File: src/rtl/prominence_pkg.sv
// prominence_pkg: state encoding, frame length default and counter helpers shared by the frame scheduler.
package prominence_pkg;

    localparam logic [2:0] ST_IDLE     = 3'd0;
    localparam logic [2:0] ST_SYNC     = 3'd1;
    localparam logic [2:0] ST_ARM      = 3'd2;
    localparam logic [2:0] ST_PASS     = 3'd3;
    localparam logic [2:0] ST_FLUSH    = 3'd4;
    localparam logic [2:0] ST_WAITDONE = 3'd5;
    localparam logic [2:0] ST_SKIP     = 3'd6;

    localparam int FRAME_LEN_DEF = 1024;
    localparam int CNT_W         = 16;

    // Saturating increment used by the status counters.
    function automatic logic [CNT_W-1:0] sat_inc(input logic [CNT_W-1:0] v);
        return (v == '1) ? v : v + 1'b1;
    endfunction

endpackage

File: src/rtl/prom_sched_watchdog.sv
// prom_sched_watchdog: loadable down-counter that pulses expire on its last enabled count.
module prom_sched_watchdog #(
    parameter int W = 16
) (
    input  logic         clk,
    input  logic         reset_n,
    input  logic         ce,
    input  logic         clr,
    input  logic         load,
    input  logic         en,
    input  logic [W-1:0] load_val,
    output logic         expire
);

    logic [W-1:0] cnt;

    assign expire = en && (cnt == W'(1));

    // Clear wins over load; a zero load value parks the counter so it never expires.
    always_ff @(posedge clk or negedge reset_n)
        if (!reset_n)
            cnt <= '0;
        else if (ce)
            cnt <= clr ? '0 : load ? load_val : (en && cnt != '0) ? cnt - 1'b1 : cnt;

endmodule

File: src/rtl/prominence_frame_sched.sv
// prominence_frame_sched: gates the spectrum stream to whole aligned frames, starts the engine, waits for done, decimates.
// Optional completion watchdog in WAITDONE is built only when PROM_SCHED_TIMEOUT_EN is defined.
module prominence_frame_sched
    import prominence_pkg::*;
#(
    parameter int DW        = 16,
    parameter int FRAME_LEN = FRAME_LEN_DEF,
    parameter int TO_W      = 16
) (
    input  logic             clk,
    input  logic             reset_n,
    input  logic             ce,
    input  logic [DW-1:0]    s_tdata,
    input  logic             s_tuser,
    input  logic             s_tlast,
    input  logic             s_tvalid,
    output logic             s_tready,
    output logic [DW-1:0]    m_tdata,
    output logic             m_tuser,
    output logic             m_tlast,
    output logic             m_tvalid,
    input  logic             m_tready,
    input  logic             cmd_start,
    input  logic             cmd_abort,
    input  logic             cfg_cont,
    input  logic [3:0]       cfg_decim,
    input  logic [TO_W-1:0]  cfg_timeout,
    input  logic             irq_en,
    input  logic             irq_clr,
    output logic             eng_start,
    input  logic             eng_done,
    output logic             busy,
    output logic [CNT_W-1:0] frame_cnt,
    output logic [CNT_W-1:0] drop_cnt,
    output logic             err_short,
    output logic             err_long,
    output logic             err_timeout,
    output logic             irq
);

    localparam logic [9:0] LAST_IDX = 10'(FRAME_LEN - 1);

    logic [2:0] state;
    logic [2:0] state_nx;
    logic [9:0] beat_cnt;
    logic       cont_q;
    logic [3:0] decim_q;
    logic [3:0] skip_cnt;
    logic       abort_pend;
    logic       irq_pend;
    logic       in_pass;
    logic       at_end;
    logic       acc;
    logic       acc_last;
    logic       start_ok;
    logic       abort;
    logic       done_ok;
    logic       frame_end;
    logic       tmo;

    assign in_pass   = state == ST_PASS;
    assign at_end    = beat_cnt == LAST_IDX;
    assign acc       = s_tvalid && s_tready;
    assign acc_last  = acc && s_tlast;
    assign start_ok  = ce && cmd_start && !cmd_abort && state == ST_IDLE;
    assign abort     = ce && cmd_abort;
    assign done_ok   = ce && eng_done && state == ST_WAITDONE;
    assign frame_end = in_pass && acc && (s_tlast || at_end);

    // Upstream ready: hold the frame-start beat in SYNC, follow the engine in PASS, drain while discarding.
    assign s_tready = !ce ? 1'b0 :
                      (state == ST_SYNC) ? !(s_tvalid && s_tuser) :
                      in_pass ? m_tready :
                      (state == ST_FLUSH || state == ST_WAITDONE || state == ST_SKIP);

    // Passthrough to the engine; the last bin of a frame is always marked even if upstream runs long.
    assign m_tdata  = s_tdata;
    assign m_tuser  = in_pass && s_tuser;
    assign m_tlast  = in_pass && (s_tlast || at_end);
    assign m_tvalid = ce && in_pass && s_tvalid;

    assign eng_start = ce && state == ST_ARM;
    assign busy      = state != ST_IDLE;
    assign irq       = irq_pend && irq_en;

    // Next-state selection; abort wins everywhere except PASS, where the frame finishes downstream first.
    always_comb begin
        state_nx = state;
        case (state)
            ST_IDLE:     state_nx = start_ok ? ST_SYNC : ST_IDLE;
            ST_SYNC:     state_nx = abort ? ST_IDLE : (ce && s_tvalid && s_tuser) ? ST_ARM : ST_SYNC;
            ST_ARM:      state_nx = abort ? ST_IDLE : ce ? ST_PASS : ST_ARM;
            ST_PASS:     state_nx = !frame_end ? ST_PASS :
                                    (abort_pend || abort) ? ST_IDLE :
                                    s_tlast ? ST_WAITDONE : ST_FLUSH;
            ST_FLUSH:    state_nx = abort ? ST_IDLE : acc_last ? ST_WAITDONE : ST_FLUSH;
            ST_WAITDONE: state_nx = abort ? ST_IDLE :
                                    done_ok ? (!cont_q ? ST_IDLE : (decim_q == 4'd0) ? ST_SYNC : ST_SKIP) :
                                    tmo ? ST_IDLE : ST_WAITDONE;
            ST_SKIP:     state_nx = abort ? ST_IDLE : (acc_last && skip_cnt == 4'd1) ? ST_SYNC : ST_SKIP;
            default:     state_nx = ST_IDLE;
        endcase
    end

    // Sequential state, configuration latch, counters, sticky errors and interrupt pending.
    always_ff @(posedge clk or negedge reset_n)
        if (!reset_n) begin
            state      <= ST_IDLE;
            beat_cnt   <= '0;
            cont_q     <= 1'b0;
            decim_q    <= '0;
            skip_cnt   <= '0;
            abort_pend <= 1'b0;
            frame_cnt  <= '0;
            drop_cnt   <= '0;
            err_short  <= 1'b0;
            err_long   <= 1'b0;
            irq_pend   <= 1'b0;
        end else if (ce) begin
            state      <= state_nx;
            cont_q     <= start_ok ? cfg_cont : cont_q;
            decim_q    <= start_ok ? cfg_decim : decim_q;
            beat_cnt   <= !in_pass ? '0 : acc ? beat_cnt + 10'd1 : beat_cnt;
            abort_pend <= in_pass && (abort_pend || abort);
            skip_cnt   <= done_ok ? decim_q : (state == ST_SKIP && acc_last) ? skip_cnt - 4'd1 : skip_cnt;
            frame_cnt  <= start_ok ? '0 : done_ok ? sat_inc(frame_cnt) : frame_cnt;
            drop_cnt   <= (acc_last && (state == ST_WAITDONE || state == ST_SKIP)) ? sat_inc(drop_cnt) : drop_cnt;
            err_short  <= !start_ok && (err_short || (in_pass && acc && s_tlast && !at_end));
            err_long   <= !start_ok && (err_long || (in_pass && acc && at_end && !s_tlast));
            irq_pend   <= done_ok || tmo || (irq_pend && !irq_clr);
        end

`ifdef PROM_SCHED_TIMEOUT_EN
    logic [TO_W-1:0] timeout_q;

    prom_sched_watchdog #(.W(TO_W)) u_wd (
        .clk      (clk),
        .reset_n  (reset_n),
        .ce       (ce),
        .clr      (state == ST_IDLE),
        .load     (state != ST_WAITDONE),
        .en       (ce && state == ST_WAITDONE),
        .load_val (timeout_q),
        .expire   (tmo)
    );

    // Timeout value is latched with the run; the flag is sticky until the next start.
    always_ff @(posedge clk or negedge reset_n)
        if (!reset_n) begin
            timeout_q   <= '0;
            err_timeout <= 1'b0;
        end else if (ce) begin
            timeout_q   <= start_ok ? cfg_timeout : timeout_q;
            err_timeout <= !start_ok && (err_timeout || (tmo && !done_ok));
        end
`else
    logic unused_cfg;

    assign unused_cfg  = &{1'b0, cfg_timeout};
    assign tmo         = 1'b0;
    assign err_timeout = 1'b0;
`endif

endmodule
File: config.mk
export PLATFORM = asap7
export DESIGN_NAME = prominence_frame_sched
export DESIGN_NICKNAME = d
export VERILOG_FILES = /design/src/rtl/prominence_pkg.sv /design/src/rtl/prom_sched_watchdog.sv /design/src/rtl/prominence_frame_sched.sv
export SDC_FILE = /design/constraint.sdc
export NUM_CORES = 1
export LEC_CHECK = 0
export ABC_AREA = 1
export BUFFER_PORTS_ARGS = -buffer_cell BUFx2_ASAP7_75t_R
export CAP_MARGIN = 5
export CORE_AREA = 1 1 11.1 11.3
export CORNER = BC
export DETAILED_ROUTE_END_ITERATION = 7
export DIE_AREA = 0 0 12.1 12.3
export PLACE_DENSITY = 0.86
export SYNTH_ARGS = -nofsm -noshare
export SYNTH_HDL_FRONTEND = slang
export SYNTH_SLANG_ARGS = --single-unit
File: constraint.sdc
# times in ps, capacitances in fF
create_clock -name clk -period 390 [get_ports clk]
set_input_delay 78 -clock clk [delete_from_list [all_inputs] [get_ports clk]]
set_output_delay 78 -clock clk [all_outputs]
set_load 10 [all_outputs]
File: asap7_excerpts/config.mk
# Some lines of asap7/config.mk
# The design's config.mk overrides what is set with ?=.
export DONT_USE_CELLS          = *x1p*_ASAP7* *xp*_ASAP7*
export DONT_USE_CELLS          += SDF* ICG*
export IO_PLACER_H             ?= M4
export IO_PLACER_V             ?= M5
export PLACE_DENSITY ?= 0.60
export MIN_ROUTING_LAYER       ?= M2
export MIN_CLK_ROUTING_LAYER   ?= M4
export MAX_ROUTING_LAYER       ?= M7
File: asap7_excerpts/tech.lef
# Some lines of asap7/lef/asap7_tech_1x_201209.lef
LAYER M1
  TYPE ROUTING ;
  DIRECTION VERTICAL ;
  PITCH 0.036 ;
  WIDTH 0.018 ;
END M1
LAYER M2
  TYPE ROUTING ;
  DIRECTION HORIZONTAL ;
  WIDTH 0.018 ;
  PITCH 0.045 0.036 ;
END M2
LAYER M3
  TYPE ROUTING ;
  DIRECTION VERTICAL ;
  PITCH 0.036 ;
  WIDTH 0.018 ;
END M3
LAYER M4
  TYPE ROUTING ;
  DIRECTION HORIZONTAL ;
  PITCH 0.048 ;
  WIDTH 0.024 ;
END M4
LAYER M5
  TYPE ROUTING ;
  DIRECTION VERTICAL ;
  PITCH 0.048 ;
  WIDTH 0.024 ;
END M5
LAYER M6
  TYPE ROUTING ;
  DIRECTION HORIZONTAL ;
  PITCH 0.064 ;
  WIDTH 0.032 ;
END M6
LAYER M7
  TYPE ROUTING ;
  DIRECTION VERTICAL ;
  PITCH 0.064 ;
  WIDTH 0.032 ;
  TYPE ROUTING ;
  DIRECTION VERTICAL ;
END M7
# Some lines of asap7/lef/asap7sc7p5t_28_R_1x_220121a.lef
SITE asap7sc7p5t
  CLASS CORE ;
  SIZE 0.054 BY 0.270 ;
END asap7sc7p5t
File: asap7_excerpts/setRC.tcl
# Some lines of asap7/setRC.tcl
# kohm/um and fF/um, for estimates until the routed wires are extracted.
set_layer_rc -layer M2 -resistance 4.62311E-02 -capacitance 1.84542E-01
set_layer_rc -layer M3 -resistance 3.63251E-02 -capacitance 1.53955E-01
set_layer_rc -layer M4 -resistance 2.03083E-02 -capacitance 1.89434E-01
set_layer_rc -layer M5 -resistance 1.93005E-02 -capacitance 1.71593E-01
set_layer_rc -layer M6 -resistance 1.18619E-02 -capacitance 1.76146E-01
set_layer_rc -layer M7 -resistance 1.25311E-02 -capacitance 1.47030E-01
set_wire_rc -signal -resistance 3.23151E-02 -capacitance 1.73323E-01
set_wire_rc -clock -resistance 5.13971E-02 -capacitance 1.44549E-01
File: asap7_excerpts/cells.lib
/* Excerpt of the cell library that the flow read, with its values unchanged. It holds, for a
   selection of cell families, the type with the most instances after synthesis of run 1. It also
   covers part of the worst setup path after layout of run 1. Some of that path's arcs have their
   delay table, in full. Units and nominal conditions, the same in each file, are given once. Other
   cells, attributes and tables are omitted. */
/* asap7/lib/NLDM/asap7sc7p5t_INVBUF_RVT_FF_nldm_220122.lib.gz */
library (asap7sc7p5t_INVBUF_RVT_FF_nldm_211120) {
  delay_model : table_lookup;
  capacitive_load_unit (1,ff);
  leakage_power_unit : "1pW";
  time_unit : "1ps";
  voltage_unit : "1V";
  nom_temperature : 0;
  nom_voltage : 0.77;
  operating_conditions (PVT_0P77V_0C) {
    process : 1;
    temperature : 0;
    voltage : 0.77;
  }
  lu_table_template (delay_template_7x7_x1) {
    variable_1 : input_net_transition;
    variable_2 : total_output_net_capacitance;
  }
  cell (BUFx2_ASAP7_75t_R) {
    area : 0.0729;
    pin (Y) {
      direction : output;
      function : "A";
      timing () {
        related_pin : "A";
        timing_sense : positive_unate;
        timing_type : combinational;
        cell_rise (delay_template_7x7_x1) {
          index_1 ("5, 10, 20, 40, 80, 160, 320");
          index_2 ("1.44, 2.88, 5.76, 11.52, 23.04, 46.08, 92.16");
          values ( \
            "12.833, 15.1458, 19.2469, 27.0069, 42.2618, 72.6543, 133.354", \
            "14.375, 16.6819, 20.7855, 28.5441, 43.7948, 74.1835, 134.892", \
            "17.1077, 19.4002, 23.4934, 31.2509, 46.5124, 76.8973, 137.61", \
            "20.8177, 23.184, 27.2907, 35.1222, 50.3904, 80.7705, 141.482", \
            "25.6039, 28.1015, 32.3042, 40.0777, 55.4388, 85.8452, 146.558", \
            "31.6728, 34.398, 38.8072, 46.5747, 61.8341, 92.0182, 152.527", \
            "38.4882, 41.6179, 46.4592, 54.3858, 69.8277, 100.137, 160.306" \
          );
        }
      }
    }
    pin (A) {
      direction : input;
      capacitance : 0.577042;
      rise_capacitance : 0.577042;
      fall_capacitance : 0.576706;
    }
  }
  cell (INVx1_ASAP7_75t_R) {
    area : 0.04374;
    leakage_power () {
      value : 32.6162;
    }
    pin (Y) {
      direction : output;
      function : "!A";
    }
    pin (A) {
      direction : input;
      capacitance : 0.683716;
      rise_capacitance : 0.683678;
      fall_capacitance : 0.683716;
    }
  }
}
/* asap7/lib/NLDM/asap7sc7p5t_OA_RVT_FF_nldm_211120.lib.gz */
library (asap7sc7p5t_OA_RVT_FF_nldm_211120) {
  lu_table_template (delay_template_7x7_x1) {
    variable_1 : input_net_transition;
    variable_2 : total_output_net_capacitance;
  }
  cell (OAI21x1_ASAP7_75t_R) {
    area : 0.11664;
    pin (Y) {
      direction : output;
      function : "(!A1 * !A2) + (!B)";
      timing () {
        related_pin : "A2";
        timing_sense : negative_unate;
        timing_type : combinational;
        cell_rise (delay_template_7x7_x1) {
          index_1 ("5, 10, 20, 40, 80, 160, 320");
          index_2 ("0.72, 1.44, 2.88, 5.76, 11.52, 23.04, 46.08");
          values ( \
            "7.62249, 9.5004, 13.1941, 20.5259, 35.1274, 64.3086, 122.646", \
            "8.79694, 10.7015, 14.4116, 21.754, 36.3768, 65.5727, 123.861", \
            "10.6223, 12.7978, 16.8088, 24.1873, 38.8103, 68.0325, 126.366", \
            "13.2696, 15.9262, 20.5735, 28.794, 43.4584, 72.717, 131.206", \
            "17.2274, 20.5181, 26.2519, 36.0986, 52.9224, 82.4706, 140.835", \
            "23.354, 27.4966, 34.5892, 46.7621, 66.4664, 100.974, 160.968", \
            "32.9131, 38.2257, 47.4283, 62.7154, 87.3468, 128.026, 197.173" \
          );
        }
      }
    }
    pin (A1) {
      direction : input;
      capacitance : 1.23921;
      rise_capacitance : 1.23921;
      fall_capacitance : 1.22492;
    }
    pin (A2) {
      direction : input;
      capacitance : 1.07892;
      rise_capacitance : 1.07761;
      fall_capacitance : 1.07892;
    }
    pin (B) {
      direction : input;
      capacitance : 1.37889;
      rise_capacitance : 1.37827;
      fall_capacitance : 1.37889;
    }
  }
}
/* asap7/lib/NLDM/asap7sc7p5t_SIMPLE_RVT_FF_nldm_211120.lib.gz */
library (asap7sc7p5t_SIMPLE_RVT_FF_nldm_250407) {
  lu_table_template (delay_template_7x7) {
    variable_1 : input_net_transition;
    variable_2 : total_output_net_capacitance;
  }
  cell (NAND2x1_ASAP7_75t_R) {
    area : 0.08748;
    cell_leakage_power : 73.0228;
    leakage_power () {
      value : 73.0228;
    }
    pin (Y) {
      direction : output;
      function : "(!A) + (!B)";
    }
    pin (A) {
      direction : input;
      capacitance : 1.07898;
      rise_capacitance : 1.07898;
      fall_capacitance : 1.04531;
    }
    pin (B) {
      direction : input;
      capacitance : 1.08055;
      rise_capacitance : 1.07894;
      fall_capacitance : 1.08055;
    }
  }
  cell (NOR2x1_ASAP7_75t_R) {
    area : 0.08748;
    cell_leakage_power : 45.8729;
    leakage_power () {
      value : 45.8729;
    }
    pin (Y) {
      direction : output;
      function : "(!A * !B)";
      timing () {
        related_pin : "B";
        timing_sense : negative_unate;
        timing_type : combinational;
        cell_rise (delay_template_7x7) {
          index_1 ("5, 10, 20, 40, 80, 160, 320");
          index_2 ("0.72, 1.44, 2.88, 5.76, 11.52, 23.04, 46.08");
          values ( \
            "5.97304, 7.93538, 11.7201, 19.1487, 33.8854, 63.3077, 122.093", \
            "7.35075, 9.4301, 13.2457, 20.7021, 35.4657, 64.9064, 123.721", \
            "9.11875, 11.9025, 16.3684, 23.8618, 38.6546, 68.128, 126.977", \
            "11.4874, 15.1058, 20.9371, 30.0901, 45.1159, 74.5354, 133.43", \
            "14.5919, 19.3293, 27.0275, 39.0425, 57.5385, 87.6138, 146.398", \
            "18.7822, 24.9336, 34.8863, 50.7146, 75.1764, 112.421, 172.605", \
            "24.3169, 32.3296, 45.2711, 65.9873, 98.0907, 147.468, 222.148" \
          );
        }
      }
    }
    pin (A) {
      direction : input;
      capacitance : 1.08944;
      rise_capacitance : 1.05275;
      fall_capacitance : 1.08944;
    }
    pin (B) {
      direction : input;
      capacitance : 1.10419;
      rise_capacitance : 1.10419;
      fall_capacitance : 1.10223;
    }
  }
}
/* asap7/lib/NLDM/asap7sc7p5t_SEQ_RVT_FF_nldm_220123.lib */
library (asap7sc7p5t_SEQ_RVT_FF_nldm_220123) {
  cell (DFFASRHQNx1_ASAP7_75t_R) {
    area : 0.37908;
    leakage_power () {
      value : 190.671;
    }
    pin (QN) {
      direction : output;
      function : "IQN";
    }
    pin (CLK) {
      direction : input;
      capacitance : 0.503152;
      rise_capacitance : 0.503152;
      fall_capacitance : 0.502958;
    }
    pin (D) {
      direction : input;
      capacitance : 0.623429;
      rise_capacitance : 0.623429;
      fall_capacitance : 0.620511;
    }
    pin (RESETN) {
      direction : input;
      capacitance : 0.802909;
      rise_capacitance : 0.802909;
      fall_capacitance : 0.800303;
    }
    pin (SETN) {
      direction : input;
      capacitance : 1.16446;
      rise_capacitance : 1.16211;
      fall_capacitance : 1.16446;
    }
    ff (IQN,IQNN) {
      clear : "!SETN";
      clocked_on : "CLK";
      next_state : "!D";
      preset : "!RESETN";
    }
  }
}
# == After elaboration in Yosys (flattened, before gate mapping) ==
# Index checks and enable logic that the tools add are counted.
# W data, S select, Z words.
# totals
regBits,58
output_inout_bits,58
input_bits,49
elab_cells,108
# op_classes
add_sub_neg,4
n_reduce_logical,54
n_mux,26
bitwise,1
n_eq_ne,12
# op_table
cell,n
$mux W16,3
$add A16 B1 Y16 const B,2
$eq A16 B16 Y1 const B,2
$logic_and A1 B1 Y1,30
$mux W3,9
$pmux W3 S7,1
$mux W10,2
$add A10 B1 Y10 const B,1
$eq A10 B10 Y1 const B,1
$eq A3 B3 Y1 const B,3
$logic_or A1 B1 Y1,8
$mux W4,2
$eq A3 B2 Y1 const B,2
$logic_not A1 Y1,6
$mux W1,6
$mux W2,3
$reduce_and A2 Y1,3
$reduce_and A3 Y1,2
$eq A4 B1 Y1 const B,1
$logic_not A4 Y1,1
$reduce_bool A2 Y1,2
$sub A4 B1 Y4 const B,1
$eq A3 B1 Y1 const B,1
$logic_not A3 Y1,1
other kinds (4),4

# == Longest topological paths before layout ==
# Gate-level depths: netlist of run 1.
# logic_depth
depth_word,12
depth_mapped,13
ltp_nobuf,11

# == Least setup slack after synthesis of run 1 ==
# No wires, ideal clock.
# synth_path
path_type,reg-to-output
startpoint,register beat_cnt[1]
endpoint,output m_tlast
t_arrival_ps,168.6
path_slack_ps,143.4
required_time_ps,312.0
path_buffers,0
stages_incl_launch_ff,7
cell_sequence,DFFASRHQNx1 NOR2x1 AND3x1 AND2x2 NAND3x1 OAI21x1 AND2x2
# synth_via
elab_chain_cells,3
# synth_lines
element,line_no,source
from (decl),prominence_frame_sched.sv:45,logic [9:0] beat_cnt;
from (signal assigned),prominence_frame_sched.sv:123,beat_cnt <= !in_pass ? '0 : acc ? beat_cnt + 10'd1 : beat_cnt;
$eq A10 B10 Y1,prominence_frame_sched.sv:62,assign at_end = beat_cnt == LAST_IDX;
$logic_or A1 B1 Y1,prominence_frame_sched.sv:79,assign m_tlast = in_pass && (s_tlast || at_end);
$logic_and A1 B1 Y1,prominence_frame_sched.sv:79,
to (decl),prominence_frame_sched.sv:20,"output logic m_tlast,"
# Every way passes these cells.

# == Worst setup path in the final report of run 1 ==
# Same ends and word-level chain as after synthesis.

# == Use of the excerpt's cells after synthesis of run 1 ==
# synth_cell_usage
cell,n,area_um2
INVx1,61,2.668
DFFASRHQNx1,58,21.987
NAND2x1,58,5.074
NOR2x1,48,4.199
OAI21x1,35,4.082
BUFx2,21,1.531
other types (27),172,19.654
total,453,59.195

# == Slew, load and delay along the final worst setup path of run 1 ==
# With extracted wires. A load is pins plus wire; the timer also models wire resistance, so a delay can differ from the table's value at that load.
# layout_launch
path_type,reg-to-output
launch_clk_at_ps,44.7
# layout_arcs
cell,pins,edge_in_out,wire_delay_in_ps,input_slew_ps,fanout,load_cap_fF,cell_delay_ps
DFFASRHQNx1,CLK to QN,rise to fall,0.0,21.7,2,2.45,49.4
NOR2x1,B to Y,fall to rise,0.3,25.2,3,3.45,18.9
AND3x1,A to Y,rise to rise,0.3,27.0,4,3.91,30.9
AND2x2,A to Y,rise to rise,0.3,28.4,3,3.50,21.8
NAND3x1,A to Y,rise to fall,0.4,15.0,3,2.67,12.0
OAI21x1,A2 to Y,fall to rise,0.2,19.5,3,3.49,18.2
AND2x2,A to Y,rise to rise,0.2,28.5,1,0.73,17.2
BUFx2,A to Y,rise to rise,0.1,6.7,1,10.16,25.2
# layout_path_end
t_arrival_ps,240.8
required_time_ps,312.0
path_slack_ps,71.2

==> impl_metrics.ini, run 1 <==
[outcome]
status = complete, no violations

[cells_and_area]
utilization_pct = 67.1
drive_gt1_share_pct = 25.5
fillers = 520
instances_no_fill = 631
synthToLayoutAreaGrowth_pct = 13.8
multi_input_area_um2 = 31.3
fin_area_um2 = 67.4
final-seq-area_um2 = 22.0
fin_nets = 601
antennaDiodeCount = 0

[cts]
h-tree-depth = 3
cts.sinks = 58
numCtsBuffers = 9
clkTransAtPathRegs_ps = 22
cts_tree = built
clockRootBuffer = BUFx2
cts.path.max_buffers = 2
hold_buffers = 0
cts_setup_buffers = 0
cts_resized = 0
clk-insertion-delay-late_ps = 45

[die]
initial_core_util_pct = 59.0
rows = 37
die_area_um2 = 149
die_x_um = 12.1
core_area_um2 = 100
fp.dieH_um = 12.3
pin_count = 107

[global_routing]
grt_pass1_wl_um = 1700
grt_overflow = 0
grt_start_max_net_pins = 59
grt_pass1_vias = 3919
grt.total_usage_pct = 8.61

[critical_path]
arrival_ps = 241
cp_common_cell = AND2x2
start_kind = register
cp_top_family = simple AND/OR/NAND/NOR gates
critPathBufInv = 1
end_kind = primary output
crit_type = reg2out
critPathMaxFanout = 4
cpPeakStageDelay_ps = 49
crit_required_ps = 312
cp_slowest_cell = DFFASRHQNx1
crit_chain = NOR2x1 > AND3x1 > AND2x2 > NAND3x1 > OAI21x1 > AND2x2 > BUFx2

[placed_design]
port_buffers = 57
hpwlAfterDp_um = 782
gp_congestion = 0.541
placed_cells = 615
dpl_cell_area_um2 = 65.6

[synthesis]
yosysUniqueCellTypes = 33
yosysSeqAreaShare_pct = 37.1
synthCells = 453
ys_ff_latch = 58
syn-mean-instance-area_um2 = 0.131
synth-simple-area-share_pct = 31.8
synth_common_cells = INVx1 (61), DFFASRHQNx1 (58), NAND2x1 (58), NOR2x1 (48), OAI21x1 (35)
synth_xor_area_share_pct = 4.88
netlist.area_leader.share_pct = 37.1
yosys.area_share.adder_pct = 0
ys_async_sr_fraction_pct = 100
synth_area_leaders = DFFASRHQNx1 (37%), NAND2x1 (8.6%), NOR2x1 (7.1%)
synth_comb_area_leader = simple AND/OR/NAND/NOR gates
yosysTopAreaCell = DFFASRHQNx1
ys.flop_type = DFFASRHQNx1
synth_area_um2 = 59.2
synth-compound-area-share_pct = 16.1
yosysWarnings = 1
synth.most_common_cell = INVx1

[routing]
via_per_inst = 6.40
drc = 0
drtIter0Drc = 81
ant_nets = 0
drt_wl_total_um = 1010
drtPass1Iterations = 4
vias = 4039
avgRoutedWirePerCell_um = 1.59

[timing]
hold_viol_final = 0
worstMarginPinSlew_ps = 189
maxSlewViolCount = 0
rsz0062_at_grt = no
finalSetupViolCount = 0
period_share_pct = 81.7
finalHoldWorstSlack_ps = 38.2
relSlewSlack_pct = 40.9
setup_tns_ps = 0
fin_skew_ps = 3.22
period_needed_ps = 319
max_freq_ghz = 3.14

[run]
maxCapViolCount = 0

[power]
p_per_area_nw_per_um2 = 17900
ir_drop_mv = 6.68
p_leak_nw = 33.9

[worst_hold_path]
hp-class = reg2reg
==> report_power, final <==
part | internal (W) | switching, W | leakage [nW]
Sequential | 0.000289 | 0.0000918 | 6.26
Combinational | 0.000218 | 0.000427 | 26.3
Clock | 0.000103 | 0.0000798 | 1.36
==> final timing paths <==
| path | from | endpoint | slack [ps] | depth (start not counted) |
|---|---|---|---|---|
| max in group asynchronous | reset_n | skip_cnt[2]$_DFFE_PN0P_ | 285 | 1 |
| max reg2reg | state[2]$_DFFE_PN0P_ | frame_cnt[2]$_DFFE_PN0P_ | 109 | 9 |
| min reg2reg | frame_cnt[13]$_DFFE_PN0P_ | frame_cnt[13]$_DFFE_PN0P_ | 38 | 1 |
| max | beat_cnt[1]$_DFFE_PN0P_ | m_tlast | 71 | 7 |
| min | frame_cnt[13]$_DFFE_PN0P_ | frame_cnt[13]$_DFFE_PN0P_ | 38 | 1 |
| min in group asynchronous | reset_n | frame_cnt[13]$_DFFE_PN0P_ | 71 | 1 |
==> layout make-up <==
cell class,count,share of cell area [%]
multi-input combinational,294,46.4
sequential,58,32.6
timing repair buffer,58,6.30
inverter,72,5.04
tie,59,3.83
tap,74,3.20
clock buffer,16,2.60
==> flip-flops by register name (all words and copies together) (netlist names) <==
register / cells
drop_cnt: 16
err_short: 1
err_long: 1
abort_pend: 1
cont_q: 1
decim_q: 4
frame_cnt: 16
state: 3
irq_pend: 1
beat_cnt: 10
skip_cnt: 4
==> kinds of logic after synthesis <==
| family | Yosys count |
|---|---|
| other cells | 2 |
| flops | 58 |
| simple gates | 189 |
| buf+inv | 99 |
| xor+xnor | 18 |
| compound gates | 87 |
==> layer usage <==
| metal | routed length, µm | global-route usage (%) |
|---|---|---|
| M7 | 0 | 0 |
| M6 | 0 | 0.0419 |
| M5 | 57 | 4.05 |
| M4 | 102 | 2.90 |
| M3 | 483 | 17.1 |
| M2 | 363 | 18.2 |
==> placed cells by master, fill, tap and decap left out, drive strengths merged, types with 7 or more instances in the layout <==
master	count
NAND2	65
INV	72
AO21	19
OAI21	35
AOI21	22
TIEHI	58
OA21	8
XOR2	18
NAND3	14
AND3	21
DFFASRHQN	58
AND2	19
NOR2	52
OR4	7
BUF	74
==> stage by stage <==
stage	setup slack (ps)	power (W)
detailed placement	93.5	0.00103
global route	57.6	0.00125
finish	71.2	0.00121
floorplan	143	0.000956
CTS	69.9	0.00121
global placement	94.3	0.00102
No activity file was read; power rests on OpenSTA's default activity.
==> run 2, diff against run 1 <==
--- a/config.mk
+++ b/config.mk
@@ -5,14 +5,14 @@
 export SDC_FILE = /design/constraint.sdc
 export NUM_CORES = 1
 export LEC_CHECK = 0
-export ABC_AREA = 1
+export ABC_AREA = 0
 export BUFFER_PORTS_ARGS = -buffer_cell BUFx2_ASAP7_75t_R
 export CAP_MARGIN = 5
-export CORE_AREA = 1 1 11.1 11.3
+export CORE_AREA = 1 1 10.8 11
 export CORNER = BC
 export DETAILED_ROUTE_END_ITERATION = 7
-export DIE_AREA = 0 0 12.1 12.3
-export PLACE_DENSITY = 0.86
+export DIE_AREA = 0 0 11.8 12
+export PLACE_DENSITY = 0.81
 export SYNTH_ARGS = -nofsm -noshare
 export SYNTH_HDL_FRONTEND = slang
 export SYNTH_SLANG_ARGS = --single-unit
==> constraint.sdc (replaced) <==
# times in ps, capacitances in fF
create_clock -name clk -period 320 [get_ports clk]
set_input_delay 64 -clock clk [delete_from_list [all_inputs] [get_ports clk]]
set_output_delay 64 -clock clk [all_outputs]
set_load 10 [all_outputs]
==> run 2 against run 1 <==
  * Total power decreased by 6.9%
  * Cell count decreased by 14%
  * Die area decreased by 4.9%
  * First-iteration DRC count increased by 44%
  * Sequential share of layout area increased by 4.9 points
  * Clock power decreased by 5%
  * Global-route usage decreased by 0.62 points
  * Via count decreased by 11%
  * Synthesized cell count decreased by 19%
  * Count of clock-buffer cells in the layout decreased by 3
  * Wire length decreased by 10%
==> impl_metrics.ini, run 2 <==
[outcome]
status = complete, no violations

[synthesis]
ys_async_sr_fraction_pct = 100
synth.most_common_cell = DFFASRHQNx1
synth_common_cells = DFFASRHQNx1 (58), INVx1 (48), BUFx2 (24), OR3x1 (23), OR4x1 (22)
yosysUniqueCellTypes = 38
syn-mean-instance-area_um2 = 0.139
ys_ff_latch = 58
yosysSeqAreaShare_pct = 43.3
yosysTopAreaCell = DFFASRHQNx1
synth_area_leaders = DFFASRHQNx1 (43%), XNOR2x2 (5.1%), OR4x1 (4.4%)
synthCells = 365
ys.flop_type = DFFASRHQNx1
netlist.area_leader.share_pct = 43.3
synth_area_um2 = 50.7
yosysWarnings = 1

[cts]
cts_setup_buffers = 0
cts.sinks = 58
clockRootBuffer = BUFx2
h-tree-depth = 3
cts_resized = 0
numCtsBuffers = 9
clk-insertion-delay-late_ps = 44
hold_buffers = 0
cts_tree = built
clkTransAtPathRegs_ps = 21
cts.path.max_buffers = 2

[routing]
wl_m4_um = 96
wl_m3_um = 449
drtPass1Iterations = 4
vias = 3576
drtIter0Drc = 117
avgRoutedWirePerCell_um = 1.67
via_per_inst = 6.62
maxUsedRoutingLayer = M6
drt_wl_total_um = 904
drc = 0
wirelength_m2_um = 315
ant_nets = 0

[power]
swShare_pct = 46.4
p_int_w = 0.000603
p_seq_share_pct = 37.4
p_comb_share_pct = 47.2
ir_drop_mv = 4.04
p_clk_share_pct = 15.4
p_per_area_nw_per_um2 = 19200
p_leak_nw = 28.7
switchingPower_w = 0.000522
power.total_w = 0.00113

[worst_hold_path]
whs_path_depth = 2
worstHoldStart = cfg_decim[2]
hp-class = in2reg
holdPathEnd = decim_q[2]$_DFFE_PN0P_

[die]
rows = 36
pin_count = 107
die_area_um2 = 142
fp.dieH_um = 12
initial_core_util_pct = 53.4
core_area_um2 = 95.0
die_x_um = 11.8

[placed_design]
gp_congestion = 0.573
port_buffers = 57
hpwlAfterDp_um = 680

[global_routing]
grt_overflow = 0
grt_pass1_wl_um = 1510
grt.total_usage_pct = 7.99
grt_pass1_vias = 3308
grt_start_max_net_pins = 59

[critical_path]
end_kind = primary output
crit_chain = OR3x1 > OR4x1 > NAND2x1 > AND2x2 > BUFx2
start_kind = register
cpPeakStageDelay_ps = 56
crit_required_ps = 256
arrival_ps = 236
cp_slowest_cell = DFFASRHQNx1
r2r-start = drop_cnt[9]$_DFFE_PN0P_
rr_worst_depth = 6
crit_type = reg2out
critPathMaxFanout = 5
r2r-end = drop_cnt[12]$_DFFE_PN0P_
reg2reg_slack_ps = 62

[cells_and_area]
drive_gt1_share_pct = 29.9
fin_nets = 513
largestRegisters = drop_cnt x16, frame_cnt x16, beat_cnt x10
layout_common_cells = BUFx2 (68), DFFASRHQNx1 (58), TIEHIx1 (58)
layout.cells.most_common = BUFx2
synthToLayoutAreaGrowth_pct = 15.5
fillers = 509
antennaDiodeCount = 0

[timing]
max_freq_ghz = 3.33
maxSlewViolCount = 0
finalSetupViolCount = 0
hold_viol_final = 0
period_share_pct = 93.7
period_needed_ps = 300
setup_tns_ps = 0
rsz0062_at_grt = no
relSlewSlack_pct = 40.0
fin_skew_ps = 3.94
worstMarginPinSlew_ps = 192

[run]
maxCapViolCount = 0
run 2: cell count changes after synthesis, moves of 15 or more:
cell     delta
XOR2x2     -16
NAND2x1    -38
NOR2x1     -33
OAI21x1    -25
OR3x1      +23
XNOR2x2    +16
OR4x1      +15
AOI21x1    -16
run 2: through the flow:
stage	cell area, µm²	util (%)	hold WS (ps)	instances	worst slack [ps]
6_report	58.6	61.7	31.4	540	20.1
4_1_cts	58.6	61.7	30.0	540	19.4
3_3_place_gp	57.3	60.3	39.6	525	63.3
3_5_place_dp	57.3	60.3	39.4	525	62.8
5_1_grt	58.6	61.7	27.6	540	11.8
2_1_floorplan	53.2	-	38.0	422	88.9
run 2: critical path: cells and delay by family, from the launching register on:
kind	cells	cell delay, ps
buffers and inverters	1	25
flip-flops	1	56
AND/OR/NAND/NOR	4	109
run 2: cell families (layout without fill, tap and decap cells):
family,Yosys count,after routing,synth area share (%)
other cells,2,59,0.172
compound gates,51,51,11.1
simple gates,148,148,27.9
flops,58,58,43.3
xor+xnor,24,24,7.76
buf+inv,82,128,9.74
run 2: per-layer routing:
layer  global-route usage [%]  up-vias
M1                          -     1341
M2                       18.6     1941
M3                       15.2      228
M4                       2.46       60
M5                       3.08        6
M6                      0.181        0
M7                          0        -
run 2: layout make-up:
| cell class | count | area [µm²] | share of cell area [%] |
|---|---|---|---|
| multi-input cells | 223 | 23.7 | 40.5 |
| flip-flops and latches | 58 | 22.0 | 37.5 |
| repair buffers | 63 | 4.68 | 7.99 |
| tie cells | 59 | 2.58 | 4.40 |
| inverters | 50 | 2.23 | 3.81 |
| well taps | 72 | 2.10 | 3.58 |
| clock buffers | 13 | 1.15 | 1.97 |
| clock inverters | 2 | 0.146 | 0.249 |
run 2: worst max-delay path by stage:
| stage | from | depth (start not counted) | end | slack, ps |
|---|---|---|---|---|
| 6_report | beat_cnt[0]$_DFFE_PN0P_ | 5 | m_tlast | 20 |
| 5_1_grt | beat_cnt[0]$_DFFE_PN0P_ | 5 | m_tlast | 12 |
| 4_1_cts | beat_cnt[0]$_DFFE_PN0P_ | 5 | m_tlast | 19 |
| 3_5_place_dp | ce | 7 | drop_cnt[12]$_DFFE_PN0P_ | 63 |
| 3_3_place_gp | ce | 8 | skip_cnt[2]$_DFFE_PN0P_ | 63 |
| 2_1_floorplan | ce | 7 | frame_cnt[5]$_DFFE_PN0P_ | 89 |
run 2: power groups by stage:
stage | sequential (W) | combinational, W | clock (W)
3_3_place_gp | 0.000425 | 0.000526 | 0
4_1_cts | 0.000420 | 0.000532 | 0.000174
2_1_floorplan | 0.000412 | 0.000470 | 0
6_report | 0.000421 | 0.000531 | 0.000173
3_5_place_dp | 0.000427 | 0.000531 | 0
5_1_grt | 0.000427 | 0.000546 | 0.000184
==> run 3, diff against run 2 <==
--- a/config.mk
+++ b/config.mk
@@ -12,6 +12,7 @@
 export CORNER = BC
 export DETAILED_ROUTE_END_ITERATION = 7
 export DIE_AREA = 0 0 11.8 12
+export HOLD_SLACK_MARGIN = 10.0
 export PLACE_DENSITY = 0.81
 export SYNTH_ARGS = -nofsm -noshare
 export SYNTH_HDL_FRONTEND = slang
==> constraint.sdc (replaced) <==
# times in ps, capacitances in fF
create_clock -name clk -period 308 [get_ports clk]
set_input_delay 61.6 -clock clk [delete_from_list [all_inputs] [get_ports clk]]
set_output_delay 61.6 -clock clk [all_outputs]
set_load 10 [all_outputs]
==> run 3 against run 2 <==
  * Non-clock buffer count shrank 1
  * Count of clock-buffer cells in the layout shrank 1
  * Register-to-register slack lost 14 ps
  * Total power grew 6.5%
  * Utilization grew 0.17 points
  * Design area grew 0.27%
  * Clock power grew 23%
  * Sequential share of layout area shrank 0.10 points
  * Global-route usage grew 0.13 points
  * Clock skew grew 0.40 ps
  * Worst setup slack lost 10 ps
  * Critical path type unchanged
  * Highest routed layer unchanged
==> impl_metrics.ini, run 3 (synthesized netlist as in run 2, its figures left out) <==
[run]
maxCapViolCount = 0

[global_routing]
grt_start_max_net_pins = 59
grt_pass1_vias = 3342
grt_overflow = 0
grt_pass1_wl_um = 1530
grt.total_usage_pct = 8.12

[critical_path]
critPathMaxFanout = 11
cpPeakStageDelay_ps = 60
crit_required_ps = 246
cp_top_family = buffers and inverters
end_kind = primary output
cp_slowest_cell = DFFASRHQNx1
crit_start = state[1]$_DFFE_PN0P_
start_kind = register
crit_chain = INVx1 > AND3x1 > AND2x2 > BUFx2
arrival_ps = 237
crit_type = reg2out
r2r-start = drop_cnt[9]$_DFFE_PN0P_
critPathBufInv = 2

[placed_design]
preCtsSetupSlack_ps = 52.4
hpwlAfterDp_um = 702
gp_congestion = 0.568
port_buffers = 57

[cts]
cts.path.max_buffers = 2
h-tree-depth = 3
clk-insertion-delay-late_ps = 46
cts.sinks = 58
cts_resized = 0
cts_tree = built
hold_buffers = 0
numCtsBuffers = 9
clockRootBuffer = BUFx2
clkTransAtPathRegs_ps = 22
cts_setup_buffers = 0

[timing]
rsz0062_at_grt = no
maxSlewViolCount = 0
period_needed_ps = 298
finalWorstSetupSlack_ps = 9.90
fin_skew_ps = 4.33
period_share_pct = 96.8
finalSetupViolCount = 0
max_freq_ghz = 3.35
hold_viol_final = 0
finalHoldWorstSlack_ps = 26.9
worstMarginPinSlew_ps = 204
setup_tns_ps = 0
relSlewSlack_pct = 36.2

[cells_and_area]
multi_input_area_um2 = 23.7
fillers = 518
layout.cells.most_common = BUFx2
synthToLayoutAreaGrowth_pct = 15.8
fin_nets = 512
drive_gt1_share_pct = 29.8
utilization_pct = 61.8
largestRegisters = drop_cnt x16, frame_cnt x16, beat_cnt x10
layout_common_cells = BUFx2 (66), DFFASRHQNx1 (58), TIEHIx1 (58)
final-seq-area_um2 = 22.0
antennaDiodeCount = 0

[routing]
drtPass1Iterations = 4
drt_wl_total_um = 932
drc = 0
via_per_inst = 6.75
avgRoutedWirePerCell_um = 1.73
ant_nets = 0
vias = 3636
drtIter0Drc = 94

[power]
ir_drop_mv = 4.54
p_leak_nw = 28.9
power.total_w = 0.00120
p_per_area_nw_per_um2 = 20400

[die]
initial_core_util_pct = 53.4
fp.dieH_um = 12
pin_count = 107
core_area_um2 = 95.0
die_x_um = 11.8
die_area_um2 = 142
rows = 36

[worst_hold_path]
hp-class = in2reg
worstHoldStart = cfg_decim[3]

[outcome]
status = complete, no violations
run 3: changes by cell type in the layout (fill, tap and decap cells not counted):
cell and change:
BUFx12 +2, BUFx2 -2, BUFx3 -1, BUFx8 -1, INVx5 +1
run 3: worst paths after layout:
path / slack [ps] / cells past startpoint / end
hold / removal: 27 / 2 / decim_q[3]$_DFFE_PN0P_
min in group asynchronous: 41 / 1 / frame_cnt[9]$_DFFE_PN0P_
hold reg to reg: 40 / 1 / err_long$_DFFE_PN0P_
setup reg to reg: 48 / 6 / drop_cnt[12]$_DFFE_PN0P_
max in group asynchronous: 216 / 1 / state[1]$_DFFE_PN0P_
setup / recovery: 10 / 4 / m_tuser
run 3: final cells by class:
type                            count  share of cell area [%]
Clock buffer                       12                    2.21
Clock inverter                      3                   0.422
Multi-Input combinational cell    223                    40.4
Timing Repair Buffer               62                    7.82
Tap cell                           72                    3.57
Tie cell                           59                    4.39
Sequential cell                    58                    37.4
Inverter                           50                    3.80
run 3: power by group:
part	internal, W	switching [W]	leakage [nW]
clock	0.000103	0.000109	1.18
combinational	0.000204	0.000343	21.3
sequential	0.000342	0.0000984	6.41
run 3: routing by layer:
| layer | routed length [µm] | part of all wire [%] | global-route usage [%] | up-vias |
|---|---|---|---|---|
| M4 | 97 | 10 | 2.00 | 68 |
| M1 | - | - | - | 1338 |
| M7 | 0 | 0 | 0 | - |
| M3 | 452 | 48 | 15.9 | 247 |
| M5 | 54 | 5.8 | 4.20 | 6 |
| M6 | 1 | 0.11 | 0.181 | 0 |
| M2 | 325 | 35 | 17.9 | 1977 |
run 3: through the flow:
step	instance area, µm²	std cells
global route	58.8	539
finish	58.8	539
detailed placement	57.2	524
global placement	57.2	524
CTS	58.8	539
floorplan	53.2	422
